This design was run with a modified .lib file in place of the original IHP SG13G2 PDK's. Gate delays, capacitances and power were changed (see the excerpt below), so these are not the results of the original IHP SG13G2. The PDK's .lef, .gds and wire RC files are unchanged.

File: src/rtl/stopwatch_ctrl_pkg.sv
// Shared definitions for the stopwatch control block: state codes,
// parameter defaults and the Moore output decode used by the FSM.
package stopwatch_ctrl_pkg;

  localparam int unsigned DB_BITS_DEFAULT    = 16;
  localparam int unsigned DB_COUNT_DEFAULT   = 50000;
  localparam int unsigned CLR_CYCLES_DEFAULT = 2;

  // Codes 5..7 are illegal and recover to ST_CLEAR.
  typedef enum logic [2:0] {
    ST_CLEAR = 3'd0,
    ST_IDLE  = 3'd1,
    ST_RUN   = 3'd2,
    ST_PAUSE = 3'd3,
    ST_LAP   = 3'd4
  } state_e;

  // Control bundle sent to the counter and display path.
  typedef struct packed {
    logic en;
    logic nreset;
    logic hold;
  } ctrl_out_t;

  // Moore decode of a state into the counter/display controls.
  function automatic ctrl_out_t state_outputs(input state_e s);
    ctrl_out_t o;
    o.en     = 1'b0;
    o.nreset = 1'b1;
    o.hold   = 1'b0;
    case (s)
      ST_CLEAR: o.nreset = 1'b0;
      ST_RUN:   o.en     = 1'b1;
      ST_LAP: begin
        o.en   = 1'b1;
        o.hold = 1'b1;
      end
      default: ;
    endcase
    return o;
  endfunction

endpackage

File: src/rtl/stopwatch_ctrl_btn_debounce.sv
// Button conditioning: 2-flop synchronizer, debounce filter, rising-edge detect.
// Ports:
//   NEclk  in  clock, falling-edge active
//   Nreset in  synchronous active-low reset
//   btn    in  raw asynchronous button, active high
//   ev_c   out one-cycle pulse on a debounced 0->1 transition
module stopwatch_ctrl_btn_debounce
  import stopwatch_ctrl_pkg::*;
#(
  parameter int unsigned DB_BITS  = DB_BITS_DEFAULT,
  parameter int unsigned DB_COUNT = DB_COUNT_DEFAULT
) (
  input  logic NEclk,
  input  logic Nreset,
  input  logic btn,
  output logic ev_c
);

  logic               sync1_q, sync1_d;
  logic               sync2_q, sync2_d;
  logic               level_q, level_d;
  logic               prev_q,  prev_d;
  logic [DB_BITS-1:0] cnt_q,   cnt_d;

  // Debounced level flips after DB_COUNT consecutive disagreeing samples.
  always_comb begin
    sync1_d = btn;
    sync2_d = sync1_q;
    level_d = level_q;
    prev_d  = level_q;
    cnt_d   = '0;
    if (sync2_q != level_q) begin
      if (cnt_q == DB_BITS'(DB_COUNT - 1)) begin
        level_d = sync2_q;
      end else begin
        cnt_d = cnt_q + DB_BITS'(1);
      end
    end
  end

  always_ff @(negedge NEclk) begin
    if (!Nreset) begin
      sync1_q <= 1'b0;
      sync2_q <= 1'b0;
      level_q <= 1'b0;
      prev_q  <= 1'b0;
      cnt_q   <= '0;
    end else begin
      sync1_q <= sync1_d;
      sync2_q <= sync2_d;
      level_q <= level_d;
      prev_q  <= prev_d;
      cnt_q   <= cnt_d;
    end
  end

  // Press only; release never produces an event.
  assign ev_c = level_q & ~prev_q;

endmodule

File: src/rtl/stopwatch_ctrl.sv
// Stopwatch control FSM: turns two raw buttons into counter enable/reset,
// a display-hold flag and a lap capture strobe.
// Ports:
//   NEclk        in  clock, all state updates on the falling edge
//   Nreset       in  synchronous active-low reset
//   btn_ss       in  raw start/stop button
//   btn_lr       in  raw lap/reset button
//   count_en     out counter enable
//   count_nreset out counter reset, active low
//   disp_hold    out display shows latched lap value
//   lap_strobe   out one-cycle pulse on entry into LAP from RUN
//   state        out current FSM state code
module stopwatch_ctrl
  import stopwatch_ctrl_pkg::*;
#(
  parameter int unsigned DB_BITS    = DB_BITS_DEFAULT,
  parameter int unsigned DB_COUNT   = DB_COUNT_DEFAULT,
  parameter int unsigned CLR_CYCLES = CLR_CYCLES_DEFAULT
) (
  input  logic       NEclk,
  input  logic       Nreset,
  input  logic       btn_ss,
  input  logic       btn_lr,
  output logic       count_en,
  output logic       count_nreset,
  output logic       disp_hold,
  output logic       lap_strobe,
  output logic [2:0] state
);

  localparam int unsigned CLR_W = (CLR_CYCLES < 1) ? 1 : $clog2(CLR_CYCLES + 1);

  logic ev_ss_c;
  logic ev_lr_c;

  stopwatch_ctrl_btn_debounce #(
    .DB_BITS (DB_BITS),
    .DB_COUNT(DB_COUNT)
  ) u_db_ss (
    .NEclk (NEclk),
    .Nreset(Nreset),
    .btn   (btn_ss),
    .ev_c  (ev_ss_c)
  );

  stopwatch_ctrl_btn_debounce #(
    .DB_BITS (DB_BITS),
    .DB_COUNT(DB_COUNT)
  ) u_db_lr (
    .NEclk (NEclk),
    .Nreset(Nreset),
    .btn   (btn_lr),
    .ev_c  (ev_lr_c)
  );

  state_e           state_q,   state_d;
  logic [CLR_W-1:0] clr_cnt_q, clr_cnt_d;
  ctrl_out_t        outs_q,    outs_d;
  logic             strobe_q,  strobe_d;

  // Next state; clr_cnt counts CLEAR cycles already spent, so entry from
  // another state starts at 1 while reset leaves it at 0 (full run after release).
  always_comb begin
    state_d   = state_q;
    clr_cnt_d = clr_cnt_q;
    case (state_q)
      ST_CLEAR: begin
        if (clr_cnt_q >= CLR_W'(CLR_CYCLES)) begin
          state_d   = ST_IDLE;
          clr_cnt_d = '0;
        end else begin
          clr_cnt_d = clr_cnt_q + CLR_W'(1);
        end
      end
      ST_IDLE: begin
        if (ev_ss_c) state_d = ST_RUN;
      end
      ST_RUN: begin
        if (ev_ss_c)      state_d = ST_PAUSE;
        else if (ev_lr_c) state_d = ST_LAP;
      end
      ST_LAP: begin
        if (ev_ss_c)      state_d = ST_PAUSE;
        else if (ev_lr_c) state_d = ST_RUN;
      end
      ST_PAUSE: begin
        if (ev_ss_c) begin
          state_d = ST_RUN;
        end else if (ev_lr_c) begin
          state_d   = ST_CLEAR;
          clr_cnt_d = CLR_W'(1);
        end
      end
      default: begin
        state_d   = ST_CLEAR;
        clr_cnt_d = CLR_W'(1);
      end
    endcase

    // Outputs registered alongside the state so they change on the same edge.
    outs_d   = state_outputs(state_d);
    strobe_d = (state_q == ST_RUN) && (state_d == ST_LAP);
  end

  always_ff @(negedge NEclk) begin
    if (!Nreset) begin
      state_q     <= ST_CLEAR;
      clr_cnt_q   <= '0;
      outs_q.en     <= 1'b0;
      outs_q.nreset <= 1'b0;
      outs_q.hold   <= 1'b0;
      strobe_q    <= 1'b0;
    end else begin
      state_q   <= state_d;
      clr_cnt_q <= clr_cnt_d;
      outs_q    <= outs_d;
      strobe_q  <= strobe_d;
    end
  end

  assign count_en     = outs_q.en;
  assign count_nreset = outs_q.nreset;
  assign disp_hold    = outs_q.hold;
  assign lap_strobe   = strobe_q;
  assign state        = state_q;

endmodule

File: config.mk
export PLATFORM = ihp-sg13g2
export DESIGN_NAME = stopwatch_ctrl
export DESIGN_NICKNAME = d
export VERILOG_FILES = /design/src/rtl/stopwatch_ctrl_pkg.sv /design/src/rtl/stopwatch_ctrl_btn_debounce.sv /design/src/rtl/stopwatch_ctrl.sv
export SDC_FILE = /design/constraint.sdc
export NUM_CORES = 1
export LEC_CHECK = 0
export ABC_AREA = 1
export BUFFER_PORTS_ARGS = -buffer_cell sg13g2_buf_2
export CAP_MARGIN = 15
export CORE_UTILIZATION = 59
export DETAILED_ROUTE_END_ITERATION = 6
export LIB_FILES = /design/modified/sg13g2_stdcell_typ_1p20V_25C.lib
export PLACE_DENSITY = 0.81
export SETUP_SLACK_MARGIN = 0.2
export SLEW_MARGIN = 30
export SYNTH_ARGS = -nofsm -noshare
export SYNTH_HDL_FRONTEND = slang
export SYNTH_SLANG_ARGS = --single-unit
File: constraint.sdc
create_clock -name NEclk -period 1.5 [get_ports NEclk]
set_input_delay 0.225 -clock NEclk [delete_from_list [all_inputs] [get_ports NEclk]]
set_output_delay 0.225 -clock NEclk [all_outputs]
set_load 0.1 [all_outputs]
File: ihp-sg13g2_excerpts/config.mk
# From ihp-sg13g2/config.mk (excerpt)
# The design's config.mk overrides what is set with ?=.
export DONT_USE_CELLS += \
sg13g2_lgcp_1 \
sg13g2_sighold \
sg13g2_slgcp_1 \
sg13g2_dfrbp_2
export MIN_ROUTING_LAYER    ?= Metal2
export MAX_ROUTING_LAYER    ?= Metal5
File: ihp-sg13g2_excerpts/tech.lef
# From ihp-sg13g2/lef/sg13g2_tech.lef (excerpt)
LAYER Metal1
  TYPE ROUTING ;
  DIRECTION HORIZONTAL ;
  PITCH 0.42 ;
  WIDTH 0.16 ;
END Metal1
LAYER Metal2
  TYPE ROUTING ;
  DIRECTION VERTICAL ;
  PITCH 0.48 ;
  WIDTH 0.20 ;
END Metal2
LAYER Metal3
  TYPE ROUTING ;
  DIRECTION HORIZONTAL ;
  PITCH 0.42 ;
  WIDTH 0.20 ;
END Metal3
LAYER Metal4
  TYPE ROUTING ;
  DIRECTION VERTICAL ;
  PITCH 0.48 ;
  WIDTH 0.20 ;
END Metal4
LAYER Metal5
  TYPE ROUTING ;
  DIRECTION HORIZONTAL ;
  PITCH 0.42 ;
  WIDTH 0.20 ;
END Metal5
# From ihp-sg13g2/lef/sg13g2_stdcell.lef (excerpt)
SITE CoreSite
  CLASS CORE ;
  SIZE 0.48 BY 3.78 ;
END CoreSite
File: ihp-sg13g2_excerpts/setRC.tcl
# From ihp-sg13g2/setRC.tcl (excerpt)
# Resistance in kohm and capacitance in pF, per um of wire. Final timing uses extracted values instead.
set_layer_rc -layer Metal2 -resistance 2.53519E-03 -capacitance 1.69121E-04
set_layer_rc -layer Metal3 -resistance 1.54329E-03 -capacitance 1.82832E-04
set_layer_rc -layer Metal4 -resistance 6.31424E-04 -capacitance 1.66454E-04
set_layer_rc -layer Metal5 -resistance 6.84051E-04 -capacitance 8.57431E-05
set_wire_rc -signal -resistance 2.07259E-03 -capacitance 1.73072E-04
set_wire_rc -clock -resistance 2.48603E-03 -capacitance 1.44812E-04
File: ihp-sg13g2_excerpts/modified/cells.lib
/* modified .lib (not the original values) */
/* An excerpt, not the whole library; the values are the modified ones that the flow read. Cells:
   for some kinds of gate, the type with the most total area after synthesis (run 1). The tables are
   samples, cut to their first index points. Other cells, attributes and tables are omitted. */
/* /design/modified/sg13g2_stdcell_typ_1p20V_25C.lib (modified) */
library (sg13g2_stdcell_typ_1p20V_25C) {
  delay_model : table_lookup;
  capacitive_load_unit (1,pf);
  leakage_power_unit : "1pW";
  time_unit : "1ns";
  voltage_unit : "1V";
  nom_voltage : 1.2;
  power_lut_template (POWER_7x7ds1) {
    variable_1 : input_transition_time;
    variable_2 : total_output_net_capacitance;
  }
  lu_table_template (TIMING_DELAY_7x7ds1) {
    variable_1 : input_net_transition;
    variable_2 : total_output_net_capacitance;
  }
  power_lut_template (passive_POWER_7x1ds1) {
    variable_1 : input_transition_time;
  }
  cell (sg13g2_a21oi_1) {
    area : 9.072;
    cell_leakage_power : 228.954;
    pin (Y) {
      direction : "output";
      function : "!((A1*A2)+B1)";
      max_capacitance : 0.3;
      timing () {
        related_pin : "A1";
        timing_sense : negative_unate;
        timing_type : combinational;
        cell_rise (TIMING_DELAY_7x7ds1) {
          index_1 ("0.0186, 0.0966");
          index_2 ("0.001, 0.0234, 0.039");
          values ( \
            "0.0469102, 0.178703, 0.268736", \
            "0.0726478, 0.211162, 0.301619" \
          );
        }
      }
    }
    pin (A1) {
      direction : "input";
      capacitance : 0.00430991;
    }
    pin (A2) {
      direction : "input";
      capacitance : 0.00436077;
    }
    pin (B1) {
      direction : "input";
      capacitance : 0.00411595;
    }
  }
  cell (sg13g2_and2_1) {
    area : 9.072;
    cell_leakage_power : 247.698;
    pin (X) {
      direction : "output";
      function : "(A*B)";
      max_capacitance : 0.3;
      timing () {
        related_pin : "A";
        timing_sense : positive_unate;
        timing_type : combinational;
        cell_rise (TIMING_DELAY_7x7ds1) {
          index_1 ("0.0186, 0.0966, 0.174");
          index_2 ("0.001, 0.0234");
          values ( \
            "0.051712, 0.105364", \
            "0.07682, 0.131231", \
            "0.0932966, 0.148352" \
          );
        }
      }
    }
    pin (A) {
      direction : "input";
      capacitance : 0.0031782;
    }
    pin (B) {
      direction : "input";
      capacitance : 0.00317015;
    }
  }
  cell (sg13g2_buf_1) {
    area : 7.2576;
    cell_leakage_power : 138.999;
    pin (X) {
      direction : "output";
      function : "A";
      max_capacitance : 0.3;
      timing () {
        related_pin : "A";
        timing_sense : positive_unate;
        timing_type : combinational;
        cell_rise (TIMING_DELAY_7x7ds1) {
          index_1 ("0.0186, 0.0966, 0.174");
          index_2 ("0.001, 0.0234, 0.039");
          values ( \
            "0.0492039, 0.114162, 0.157302", \
            "0.0821446, 0.147736, 0.190946", \
            "0.10275, 0.169071, 0.2122" \
          );
        }
      }
    }
    pin (A) {
      direction : "input";
      capacitance : 0.00301031;
    }
  }
  cell (sg13g2_dfrbpq_1) {
    area : 48.9888;
    cell_leakage_power : 1021.03;
    pin (Q) {
      direction : "output";
      function : "IQ";
      max_capacitance : 0.3;
      timing () {
        related_pin : "CLK";
        timing_sense : non_unate;
        timing_type : rising_edge;
        cell_rise (TIMING_DELAY_7x7ds1) {
          index_1 ("0.0186, 0.0966");
          index_2 ("0.001, 0.0234");
          values ( \
            "0.123486, 0.175029", \
            "0.153168, 0.205165" \
          );
        }
      }
    }
    pin (CLK) {
      direction : "input";
      capacitance : 0.00398834;
      internal_power () {
        rise_power (passive_POWER_7x1ds1) {
          index_1 ("0.0186, 0.0966");
          values ( \
            "0.0160179, 0.0154577" \
          );
        }
      }
    }
    pin (D) {
      direction : "input";
      capacitance : 0.00204425;
    }
    pin (RESET_B) {
      direction : "input";
      capacitance : 0.00732479;
    }
    ff (IQ,IQN) {
      clear : "RESET_B'";
      clocked_on : "CLK";
      next_state : "D";
    }
  }
  cell (sg13g2_inv_1) {
    area : 5.4432;
    cell_leakage_power : 70.5636;
    pin (Y) {
      direction : "output";
      function : "!(A)";
      max_capacitance : 0.3;
      timing () {
        related_pin : "A";
        timing_sense : negative_unate;
        timing_type : combinational;
        cell_rise (TIMING_DELAY_7x7ds1) {
          index_1 ("0.0186, 0.0966");
          index_2 ("0.001, 0.0234, 0.039");
          values ( \
            "0.0269398, 0.111215, 0.167859", \
            "0.0521818, 0.166866, 0.225768" \
          );
        }
      }
      internal_power () {
        related_pin : "A";
        rise_power (POWER_7x7ds1) {
          index_1 ("0.0186, 0.0966");
          index_2 ("0.001, 0.0234, 0.039");
          values ( \
            "0.00294564, 0.00378791, 0.00377633", \
            "0.00294476, 0.00331905, 0.00346777" \
          );
        }
      }
    }
    pin (A) {
      direction : "input";
      capacitance : 0.0030395;
    }
  }
  cell (sg13g2_nand2_1) {
    area : 7.2576;
    cell_leakage_power : 134.055;
    pin (Y) {
      direction : "output";
      function : "!(A*B)";
      max_capacitance : 0.3;
      timing () {
        related_pin : "A";
        timing_sense : negative_unate;
        timing_type : combinational;
        cell_rise (TIMING_DELAY_7x7ds1) {
          index_1 ("0.0186, 0.0966");
          index_2 ("0.001, 0.0234");
          values ( \
            "0.027716, 0.10597", \
            "0.0533208, 0.158006" \
          );
        }
      }
    }
    pin (A) {
      direction : "input";
      capacitance : 0.00430004;
    }
    pin (B) {
      direction : "input";
      capacitance : 0.0044374;
    }
  }
  cell (sg13g2_nor2_1) {
    area : 7.2576;
    cell_leakage_power : 138.482;
    pin (Y) {
      direction : "output";
      function : "!(A+B)";
      max_capacitance : 0.3;
      timing () {
        related_pin : "A";
        timing_sense : negative_unate;
        timing_type : combinational;
        cell_rise (TIMING_DELAY_7x7ds1) {
          index_1 ("0.0186, 0.0966, 0.174");
          index_2 ("0.001, 0.0234");
          values ( \
            "0.0494985, 0.204042", \
            "0.0774205, 0.240767", \
            "0.0925922, 0.272811" \
          );
        }
      }
      internal_power () {
        related_pin : "B";
        rise_power (POWER_7x7ds1) {
          index_1 ("0.0186, 0.0966");
          index_2 ("0.001, 0.0234, 0.039");
          values ( \
            "0.00392906, 0.00466396, 0.00466837", \
            "0.00378234, 0.00421842, 0.0042809" \
          );
        }
      }
    }
    pin (A) {
      direction : "input";
      capacitance : 0.00398329;
    }
    pin (B) {
      direction : "input";
      capacitance : 0.00382397;
    }
  }
  cell (sg13g2_o21ai_1) {
    area : 9.072;
    cell_leakage_power : 140.57;
    pin (Y) {
      direction : "output";
      function : "!((A1+A2)*B1)";
      max_capacitance : 0.3;
      timing () {
        related_pin : "A1";
        timing_sense : negative_unate;
        timing_type : combinational;
        cell_rise (TIMING_DELAY_7x7ds1) {
          index_1 ("0.0186, 0.0966, 0.174");
          index_2 ("0.001, 0.0234, 0.039");
          values ( \
            "0.0614942, 0.205737, 0.304505", \
            "0.0877204, 0.235549, 0.334578", \
            "0.104773, 0.261064, 0.360455" \
          );
        }
      }
    }
    pin (A1) {
      direction : "input";
      capacitance : 0.00330412;
    }
    pin (A2) {
      direction : "input";
      capacitance : 0.00327379;
    }
    pin (B1) {
      direction : "input";
      capacitance : 0.00314544;
    }
  }
  cell (sg13g2_or4_1) {
    area : 14.5152;
    cell_leakage_power : 224.637;
    pin (X) {
      direction : "output";
      function : "(A+B+C+D)";
      max_capacitance : 0.3;
      timing () {
        related_pin : "A";
        timing_sense : positive_unate;
        timing_type : combinational;
        cell_rise (TIMING_DELAY_7x7ds1) {
          index_1 ("0.0186, 0.0966");
          index_2 ("0.001, 0.0234, 0.039");
          values ( \
            "0.0493115, 0.100149, 0.132404", \
            "0.0807599, 0.131486, 0.163752" \
          );
        }
      }
    }
    pin (A) {
      direction : "input";
      capacitance : 0.00346772;
    }
    pin (B) {
      direction : "input";
      capacitance : 0.00334618;
    }
    pin (C) {
      direction : "input";
      capacitance : 0.00330228;
    }
    pin (D) {
      direction : "input";
      capacitance : 0.00319227;
    }
  }
  cell (sg13g2_tiehi) {
    area : 7.2576;
    cell_leakage_power : 100.454;
    pin (L_HI) {
      direction : "output";
      function : "1";
    }
  }
  cell (sg13g2_xnor2_1) {
    area : 14.5152;
    cell_leakage_power : 260.988;
    pin (Y) {
      direction : "output";
      function : "!(A^B)";
      max_capacitance : 0.3;
      timing () {
        related_pin : "A";
        timing_sense : non_unate;
        timing_type : combinational;
        cell_rise (TIMING_DELAY_7x7ds1) {
          index_1 ("0.0186, 0.0966");
          index_2 ("0.001, 0.0234, 0.039");
          values ( \
            "0.0386212, 0.132355, 0.196206", \
            "0.0581758, 0.155194, 0.219304" \
          );
        }
      }
    }
    pin (A) {
      direction : "input";
      capacitance : 0.00618397;
    }
    pin (B) {
      direction : "input";
      capacitance : 0.00559714;
    }
  }
}
(results with the modified .lib)
# [Word-level counts from Yosys, hierarchy flattened]
# Index checks and enable logic that the tools add are counted.
[classes] bitwise=8 add_sub_neg=3 reduce_logical=10 muxes=16 n_lt_le_gt_ge=1 eq_ne=12
[ops] cell="$add A16 B1 Y16 const B" count=2
[ops] cell="$eq A16 B16 Y1 const B" count=2
[ops] cell="$mux W3" count=8
[ops] cell="$pmux W3 S5" count=1
[ops] cell="$eq A3 B2 Y1 const B" count=3
[ops] cell="$reduce_or A3 Y1" count=3
[ops] cell="$eq A3 B3 Y1 const B" count=2
[ops] cell="$logic_not A3 Y1" count=2
[ops] cell="$mux W2" count=3
[ops] cell="$not A1 Y1" count=6
[ops] cell="$pmux W2 S3" count=1
[ops] cell="$ne A2 B2 Y1 const B" count=2
[ops] cell="$reduce_and A2 Y1" count=2
[ops] cell="$eq A3 B1 Y1 const B" count=1
[ops] cell="$mux W1" count=3
[ops] cell="$reduce_and A3 Y1" count=1
[ops] cell="$add A2 B1 Y2 const B" count=1
[ops] cell="$and A1 B1 Y1" count=2
[ops] cell="$ge A2 B2 Y1 const B" count=1
[ops] cell="$ne A1 B1 Y1" count=2
[ops] cell="$reduce_or A2 Y1" count=1
[ops] cell="$logic_and A1 B1 Y1" count=1
[word_totals] output_inout_bits=7 input_bits=4 register_bits=49 elab_cells=66

# [Logic depth before layout (Yosys ltp)]
# Gate-level depths: netlist (run 1).
[logic_depth] word_depth=8 mapped_depth=9

# [Cells and area by module]
# From an unflattened synthesis (run 1), not the netlist that was laid out.
[hier_totals] cells_unflattened=256 hier_area_um2=4106.0
[modules_own_cells] module="stopwatch_ctrl_btn_debounce" n_inst=2 cells_per_inst=100 area_per_inst_um2=1651.1
[modules_own_cells] module="stopwatch_ctrl" n_inst=1 cells_per_inst=56 area_per_inst_um2=803.8

# [The excerpt's cells in the synthesized netlist (run 1)]
[synth_cells_by_type] lib_cell="dfrbpq_1" count=48 area_um2=2351.5
[synth_cells_by_type] lib_cell="nor2_1" count=43 area_um2=312.1
[synth_cells_by_type] lib_cell="inv_1" count=43 area_um2=234.1
[synth_cells_by_type] lib_cell="o21ai_1" count=17 area_um2=154.2
[synth_cells_by_type] lib_cell="and2_1" count=12 area_um2=108.9
[synth_cells_by_type] lib_cell="a21oi_1" count=8 area_um2=72.6
[synth_cells_by_type] lib_cell="nand2_1" count=10 area_um2=72.6
[synth_cells_by_type] lib_cell="or4_1" count=5 area_um2=72.6
[synth_cells_by_type] lib_cell="xnor2_1" count=5 area_um2=72.6
[synth_cells_by_type] lib_cell="buf_1" count=2 area_um2=14.5
[synth_cells_by_type] lib_cell="tiehi" count=1 area_um2=7.3
[synth_cells_by_type] lib_cell="types not in the excerpt (15)" count=50 area_um2=531.6
[synth_cells_by_type] lib_cell="total" count=244 area_um2=4004.3

(results with the modified .lib)
==> summary.md, run 1 <==
| Metric | Value |
|---|---|
| Outcome | `finished, violations left` |
| Failing checks | `negative setup slack` |
| Share of layout cells above drive strength 1 | `20.7%` |
| Power Dens Cells | `between 600 and 700 nW/um^2` |
| Num CTS Buffers | `9` |
| Diodes inserted | `0` |
| Footprint of the multi-input gates | `~1500 um^2` |
| Cell depth of the worst hold path | `1` |
| Slowest-stage cell, CP | `dfrbpq_2` |
| Syn_area_per_cell | `~16 um^2` |
| P&R area growth vs syn | `40.0%` |
| Netlist cell types | `26` |
| HPWL after DPL | `3920 um` |
| Clock-pin slew on the worst setup and hold paths | `0.07 ns` |
| WS Path Type | `reg2out` |
| Largest cells by area after synthesis | `dfrbpq_1, nor2_1, inv_1` |
| Max Cap Viol | `0` |
| Tap cells | `0` |
| Synth Flop Type | `dfrbpq_1` |
| Hold_sp | `u_db_lr.sync1_q$_SDFF_NN0_` |
| GP Congestion | `~0.46` |
| Max-slew headroom | `86.4%` |
| I/O Pins | `11` |
| R2R depth | `8` |
| CP Launch Point | `state[2]$_SDFF_NN0_` |
| Final worst setup slack | `-0.0728 ns` |
| Post-synth top cells | `dfrbpq_1, inv_1, nor2_1` |
| Worst-Margin Slew | `0.341 ns` |
| RSZ-0062 raised after global routing | `true` |
| Total design power | `3.92 mW` |
| Count leader, synth | `dfrbpq_1` |
| # clock sinks | `48` |
| Post-detailed-route count of antenna-violating nets | `0` |
| Setup tns final | `-0.170 ns` |
| Synth area leader | `dfrbpq_1` |
| Yosys warning total | `1` |
| Final Max Tran Viols | `0` |
| Synth Cell Area | `around 4000 um^2` |
| Max FO, Critical Path | `5` |
| Antenna violations before repair | `0` |
| Worst-path cell chain | `buf_8` |
| Global route total overflow | `0` |
| Routed vias | `1932` |
| Setup-failing EPs final | `3` |
| Die area | `13800 um^2` |
| Max-fanout violation count | `0` |
| Die width | `117 um` |
| Pin count of the biggest net entering global routing | `9` |
| Startpoint Class | `flip-flop` |
| H-tree levels | `3` |
| Total GRT Usage | `6.96%` |
| Worst path top cell family by delay | `flip-flops` |
| Detailed Routing Iterations Pass 1 | `4` |
| CP max stage delay | `0.20 ns` |
| Fillers | `209` |
| Worst skew pair latency | `~0.27 ns` |
| Hold endpoint | `u_db_lr.sync2_q$_SDFF_NN0_` |
| Syn Inst Count | `244` |
| Maximum vdd drop | `4.28 mV` |
| Capturing point of the worst reg2reg path | `u_db_ss.cnt_q[11]$_SDFF_NP0_` |
| Seq/Total Area, Yosys | `58.7%` |
| CP endpoint kind | `primary output` |
| Routed WL per cell | `19.4 um` |
| DRC marker count from the first detailed-route iteration | `137` |
| Vias per inst | `approximately 5.1` |
| Clock root buffer master | `buf_4` |
| Die height | `117 um` |
| CTS tree | `done` |
| Clock Tree Buf Depth | `2` |
| Flop-to-flop setup slack | `between 0.1 and 0.15 ns` |
| Register area | `2360 um^2` |
| Core Region | `between 6000 and 7000 um^2` |
| WHS | `0.217 ns` |
| Arrival time worst endpoint | `about 1.4 ns` |
| Nets | `about 380` |
| Area fraction of the dominant cell type after synthesis | `58.7%` |
| Worst reg2reg startpoint | `u_db_ss.cnt_q[6]$_SDFF_NP0_` |
| Starting density of the core | `about 61%` |
| Crit path buf inv count | `1` |
| Clock Skews | `0.0283 ns` |
| Row count | `21` |
| Vias in the first global route | `about 1900` |
| Input/output buffers | `10` |
| CP Data Required Time | `1.27 ns` |
| Seq cells post-synth | `48` |
| Leakage dissipation | `168 nW` |
| WL final | `7300 um` |
| Fin. Hold Viols | `0` |
| First-pass GRT wire length | `10800 um` |
| HP Class | `reg2reg` |
| # DRC | `0` |
## cell families (layout without fill, tap and decap cells)
logic type	after synthesis	count (layout)	synth area share (%)
flops	48	48	58.7
compound gates	27	27	6.25
xor+xnor	5	5	1.81
buf+inv	46	131	6.43
simple gates	117	117	26.6
other cells	1	48	0.181
## routing by layer
metal | vias to the layer above | GRT usage (%) | wire length (um)
Metal1 | 1045 | - | -
Metal2 | 819 | 18.9 | 4190
Metal3 | 66 | 9.81 | 2640
Metal4 | 2 | 0.344 | 466
Metal5 | - | 0 | 0
## cell type report
type                            count  area share [%]
Sequential cell                    48            42.2
Multi-Input combinational cell    149            27.6
Timing Repair Buffer               32            11.9
Tie cell                           48            6.21
Inverter                           42            5.08
Clock inverter                     48            4.66
Clock buffer                        9            2.33
## state kept, by name (all words and copies together), names as in the netlist
register and flops:
count_en 1, u_db_lr.prev_q 1, u_db_lr.cnt_q 16, lap_strobe 1, u_db_lr.level_q 1, state 3
u_db_ss.prev_q 1, u_db_ss.level_q 1, u_db_ss.cnt_q 16, u_db_ss.sync2_q 1, clr_cnt_q 2, u_db_ss.sync1_q 1
u_db_lr.sync2_q 1, u_db_lr.sync1_q 1, count_nreset 1
## power breakdown
part / total, mW / internal (mW) / switching [mW]
clock: 1.22 / 0.645 / 0.578
combinational: 0.157 / 0.0861 / 0.0708
sequential: 2.54 / 2.53 / 0.00952
total: 3.92 / 3.26 / 0.658
## placed cells by master (no fill, tap or decap), types with 2 or more instances in the layout
cell type	count
inv_1	86
tiehi	48
dfrbpq_1	41
nor2_1	38
nor3_2	19
o21ai_1	17
buf_1	15
and2_1	12
buf_4	10
nor2_2	9
buf_16	9
nand2_1	8
a21oi_1	7
dfrbpq_2	7
nand2_2	6
or4_1	5
xnor2_1	5
buf_8	5
and3_2	4
nor3_1	4
nand4_1	3
nor4_1	2
inv_8	2
and3_1	2
or4_2	2
buf_2	2
## timing repair
| item | CTS | global route |
|---|---|---|
| gates resized for setup | 40 | 7 |
| endpoints found under the setup margin | 47 | 42 |
| pin swaps | 6 | 4 |
| setup buffers | 8 | 6 |
| hold buffers | 0 | 0 |
## through the flow
step / setup slack, ns / utilization (%) / instances / area (um^2)
after detailed placement: -0.289 / 71.6 / 306 / 4660
after global routing: -0.113 / 86.0 / 376 / 5610
final: -0.0728 / 86.0 / 376 / 5610
after global placement: -0.236 / 71.6 / 306 / 4660
after floorplan: -0.0199 / - / 291 / 4590
after CTS: -0.0380 / 84.6 / 370 / 5510
## how the worst max path moves through the flow
| stage | endpoint | slack [ns] | cells after the start |
|---|---|---|---|
| after detailed placement | u_db_ss.cnt_q[5]$_SDFF_NP0_ | -0.29 | 6 |
| after floorplan | u_db_ss.cnt_q[9]$_SDFF_NP0_ | -0.02 | 6 |
| after CTS | state[2] | -0.04 | 1 |
| final | state[2] | -0.07 | 1 |
| after global routing | state[2] | -0.11 | 1 |
| after global placement | u_db_ss.cnt_q[12]$_SDFF_NP0_ | -0.24 | 7 |
Note: power is estimated with default switching activity, not from simulation.
==> inputs of run 2 (changes only) <==
CORE_UTILIZATION = 60   (was 59)
PLACE_DENSITY = 0.82   (was 0.81)
clock period = 1.9 ns   (was 1.5 ns; I/O delays follow)
(results with the modified .lib)
==> summary.md, run 2 (synthesis results as in run 1) <==
| Metric | Value |
|---|---|
| Max-slew headroom | `85.5%` |
| Clock root buffer master | `buf_4` |
| CP Data Required Time | `1.62 ns` |
| Leakage dissipation | `172 nW` |
| CTS Hold Buffers Added | `0` |
| Clock Skews | `~0.028 ns` |
| Die area | `13600 um^2` |
| Worst-Margin Slew | `0.364 ns` |
| Row count | `21` |
| P&R area growth vs syn | `35.7%` |
| Nets | `376` |
| Commonest non-fill, non-tap cell in the layout | `inv_1` |
| WS Path Type | `reg2out` |
| Diodes inserted | `0` |
| Max FO, Critical Path | `3` |
| Routed vias | `1989` |
| Setup-failing EPs final | `0` |
| Startpoint Class | `flip-flop` |
| Num CTS Buffers | `9` |
| Input/output buffers | `10` |
| DRC marker count from the first detailed-route iteration | `125` |
| Starting density of the core | `62.2%` |
| Global route total overflow | `0` |
| Capturing point of the worst reg2reg path | `count_en$_SDFF_NN0_` |
| First-pass GRT wire length | `between 10000 and 15000 um` |
| Core Region | `around 6400 um^2` |
| Arrival time worst endpoint | `about 1.5 ns` |
| # DRC | `0` |
| Die width | `~120 um` |
| HPWL after DPL | `about 4100 um` |
| H-tree levels | `3` |
| Post-detailed-route count of antenna-violating nets | `0` |
| Tap cells | `0` |
| Worst path top cell family by delay | `flip-flops` |
| Worst reg2reg startpoint | `u_db_ss.level_q$_SDFFE_NN0P_` |
| Flop-to-flop setup slack | `0.46 ns` |
| Detailed Routing Iterations Pass 1 | `4` |
| Routed WL per cell | `19.5 um` |
| Maximum vdd drop | `5.80 mV` |
| Post-place setup slack | `-0.106 ns` |
| Share of layout cells above drive strength 1 | `18.6%` |
| Worst skew pair latency | `roughly 0.27 ns` |
| CP endpoint kind | `primary output` |
| Final worst setup slack | `~0.10 ns` |
| Max Cap Viol | `0` |
| Total GRT Usage | `about 7%` |
| Final Max Tran Viols | `0` |
| Vias in the first global route | `1847` |
| Worst path depth | `1` |
| Fin. Hold Viols | `0` |
| Slowest-stage cell, CP | `dfrbpq_2` |
| Die height | `117 um` |
| Worst-path cell chain | `buf_16` |
| Power Dens Cells | `565 nW/um^2` |
| CP endpoint | `disp_hold` |
| RSZ-0062 raised after global routing | `true` |
| Pin count of the biggest net entering global routing | `9` |
| CP Launch Point | `state[2]$_SDFF_NN0_` |
| Clock Tree Buf Depth | `2` |
| R2R depth | `7` |
| Most frequent cells in the layout | `inv_1, tiehi, dfrbpq_1` |
| Crit path buf inv count | `1` |
| WL final | `~7200 um` |
| Vias per inst | `5.38` |
| WHS | `0.210 ns` |
| CTS tree | `done` |
| Clock-pin slew on the worst setup and hold paths | `0.05 ns` |
| Outcome | `finished, final reports clean` |
| GP Congestion | `approximately 0.45` |
| I/O Pins | `11` |
| Max-fanout violation count | `0` |
| # clock sinks | `48` |
| Antenna violations before repair | `0` |
| CP max stage delay | `0.21 ns` |
| HP Class | `reg2reg` |
run 2: changes by cell type in the layout (fill, tap and decap cells not counted), sizes merged:
cell and delta:
buf -6
run 2: how the worst min path moves through the flow:
stage               cells after the start                  startpoint                    endpoint
detailed placement                      1  u_db_lr.sync1_q$_SDFF_NN0_  u_db_lr.sync2_q$_SDFF_NN0_
global placement                        1  u_db_lr.sync1_q$_SDFF_NN0_  u_db_lr.sync2_q$_SDFF_NN0_
CTS                                     1  u_db_ss.sync1_q$_SDFF_NN0_  u_db_ss.sync2_q$_SDFF_NN0_
finish                                  1  u_db_ss.sync1_q$_SDFF_NN0_  u_db_ss.sync2_q$_SDFF_NN0_
floorplan                               1  u_db_lr.sync1_q$_SDFF_NN0_  u_db_lr.sync2_q$_SDFF_NN0_
global route                            1  u_db_lr.sync1_q$_SDFF_NN0_  u_db_lr.sync2_q$_SDFF_NN0_
run 2: metrics by stage:
step / power [mW] / utilization, % / cells / TNS (ns) / area [um^2]
global route: 3.17 / 84.4 / 370 / 0 / 5430
finish: 3.07 / 84.4 / 370 / 0 / 5430
CTS: 3.03 / 82.2 / 367 / 0 / 5290
floorplan: 2.24 / - / 291 / 0 / 4560
global placement: 2.26 / 72.7 / 308 / -0.922 / 4680
detailed placement: 2.27 / 72.7 / 308 / -2.10 / 4680
run 2: area by class of cell:
cell class,instances,area [um^2]
flip-flops and latches,48,2360
tie cells,48,348
clock buffers,9,131
fillers,213,1010
clock inverters,48,261
repair buffers,26,539
inverters,42,269
multi-input cells,149,1520
run 2: routing by layer:
layer   routed length, um  track usage [%]  part of all wire, %  vias to the layer above
Metal1                  -                -                    -                     1035
Metal2               4110             20.2                   57                      883
Metal3               2610             9.20                   36                       67
Metal4                447            0.140                  6.2                        4
Metal5                 33                0                 0.46                        -
run 2: repair_timing:
action                                  in CTS  in global routing
pin swaps                                    1                  4
gates resized for setup                     26                  8
cloned                                       0                  0
endpoints found under the setup margin      31                 27
setup buffers                                3                  3
run 2: where the power goes:
group | total [mW] | internal [mW] | switching (mW)
clock network | 0.943 | 0.509 | 0.434
logic | 0.119 | 0.0625 | 0.0568
registers | 2.00 | 2.00 | 0.00660
total | 3.07 | 2.57 | 0.497
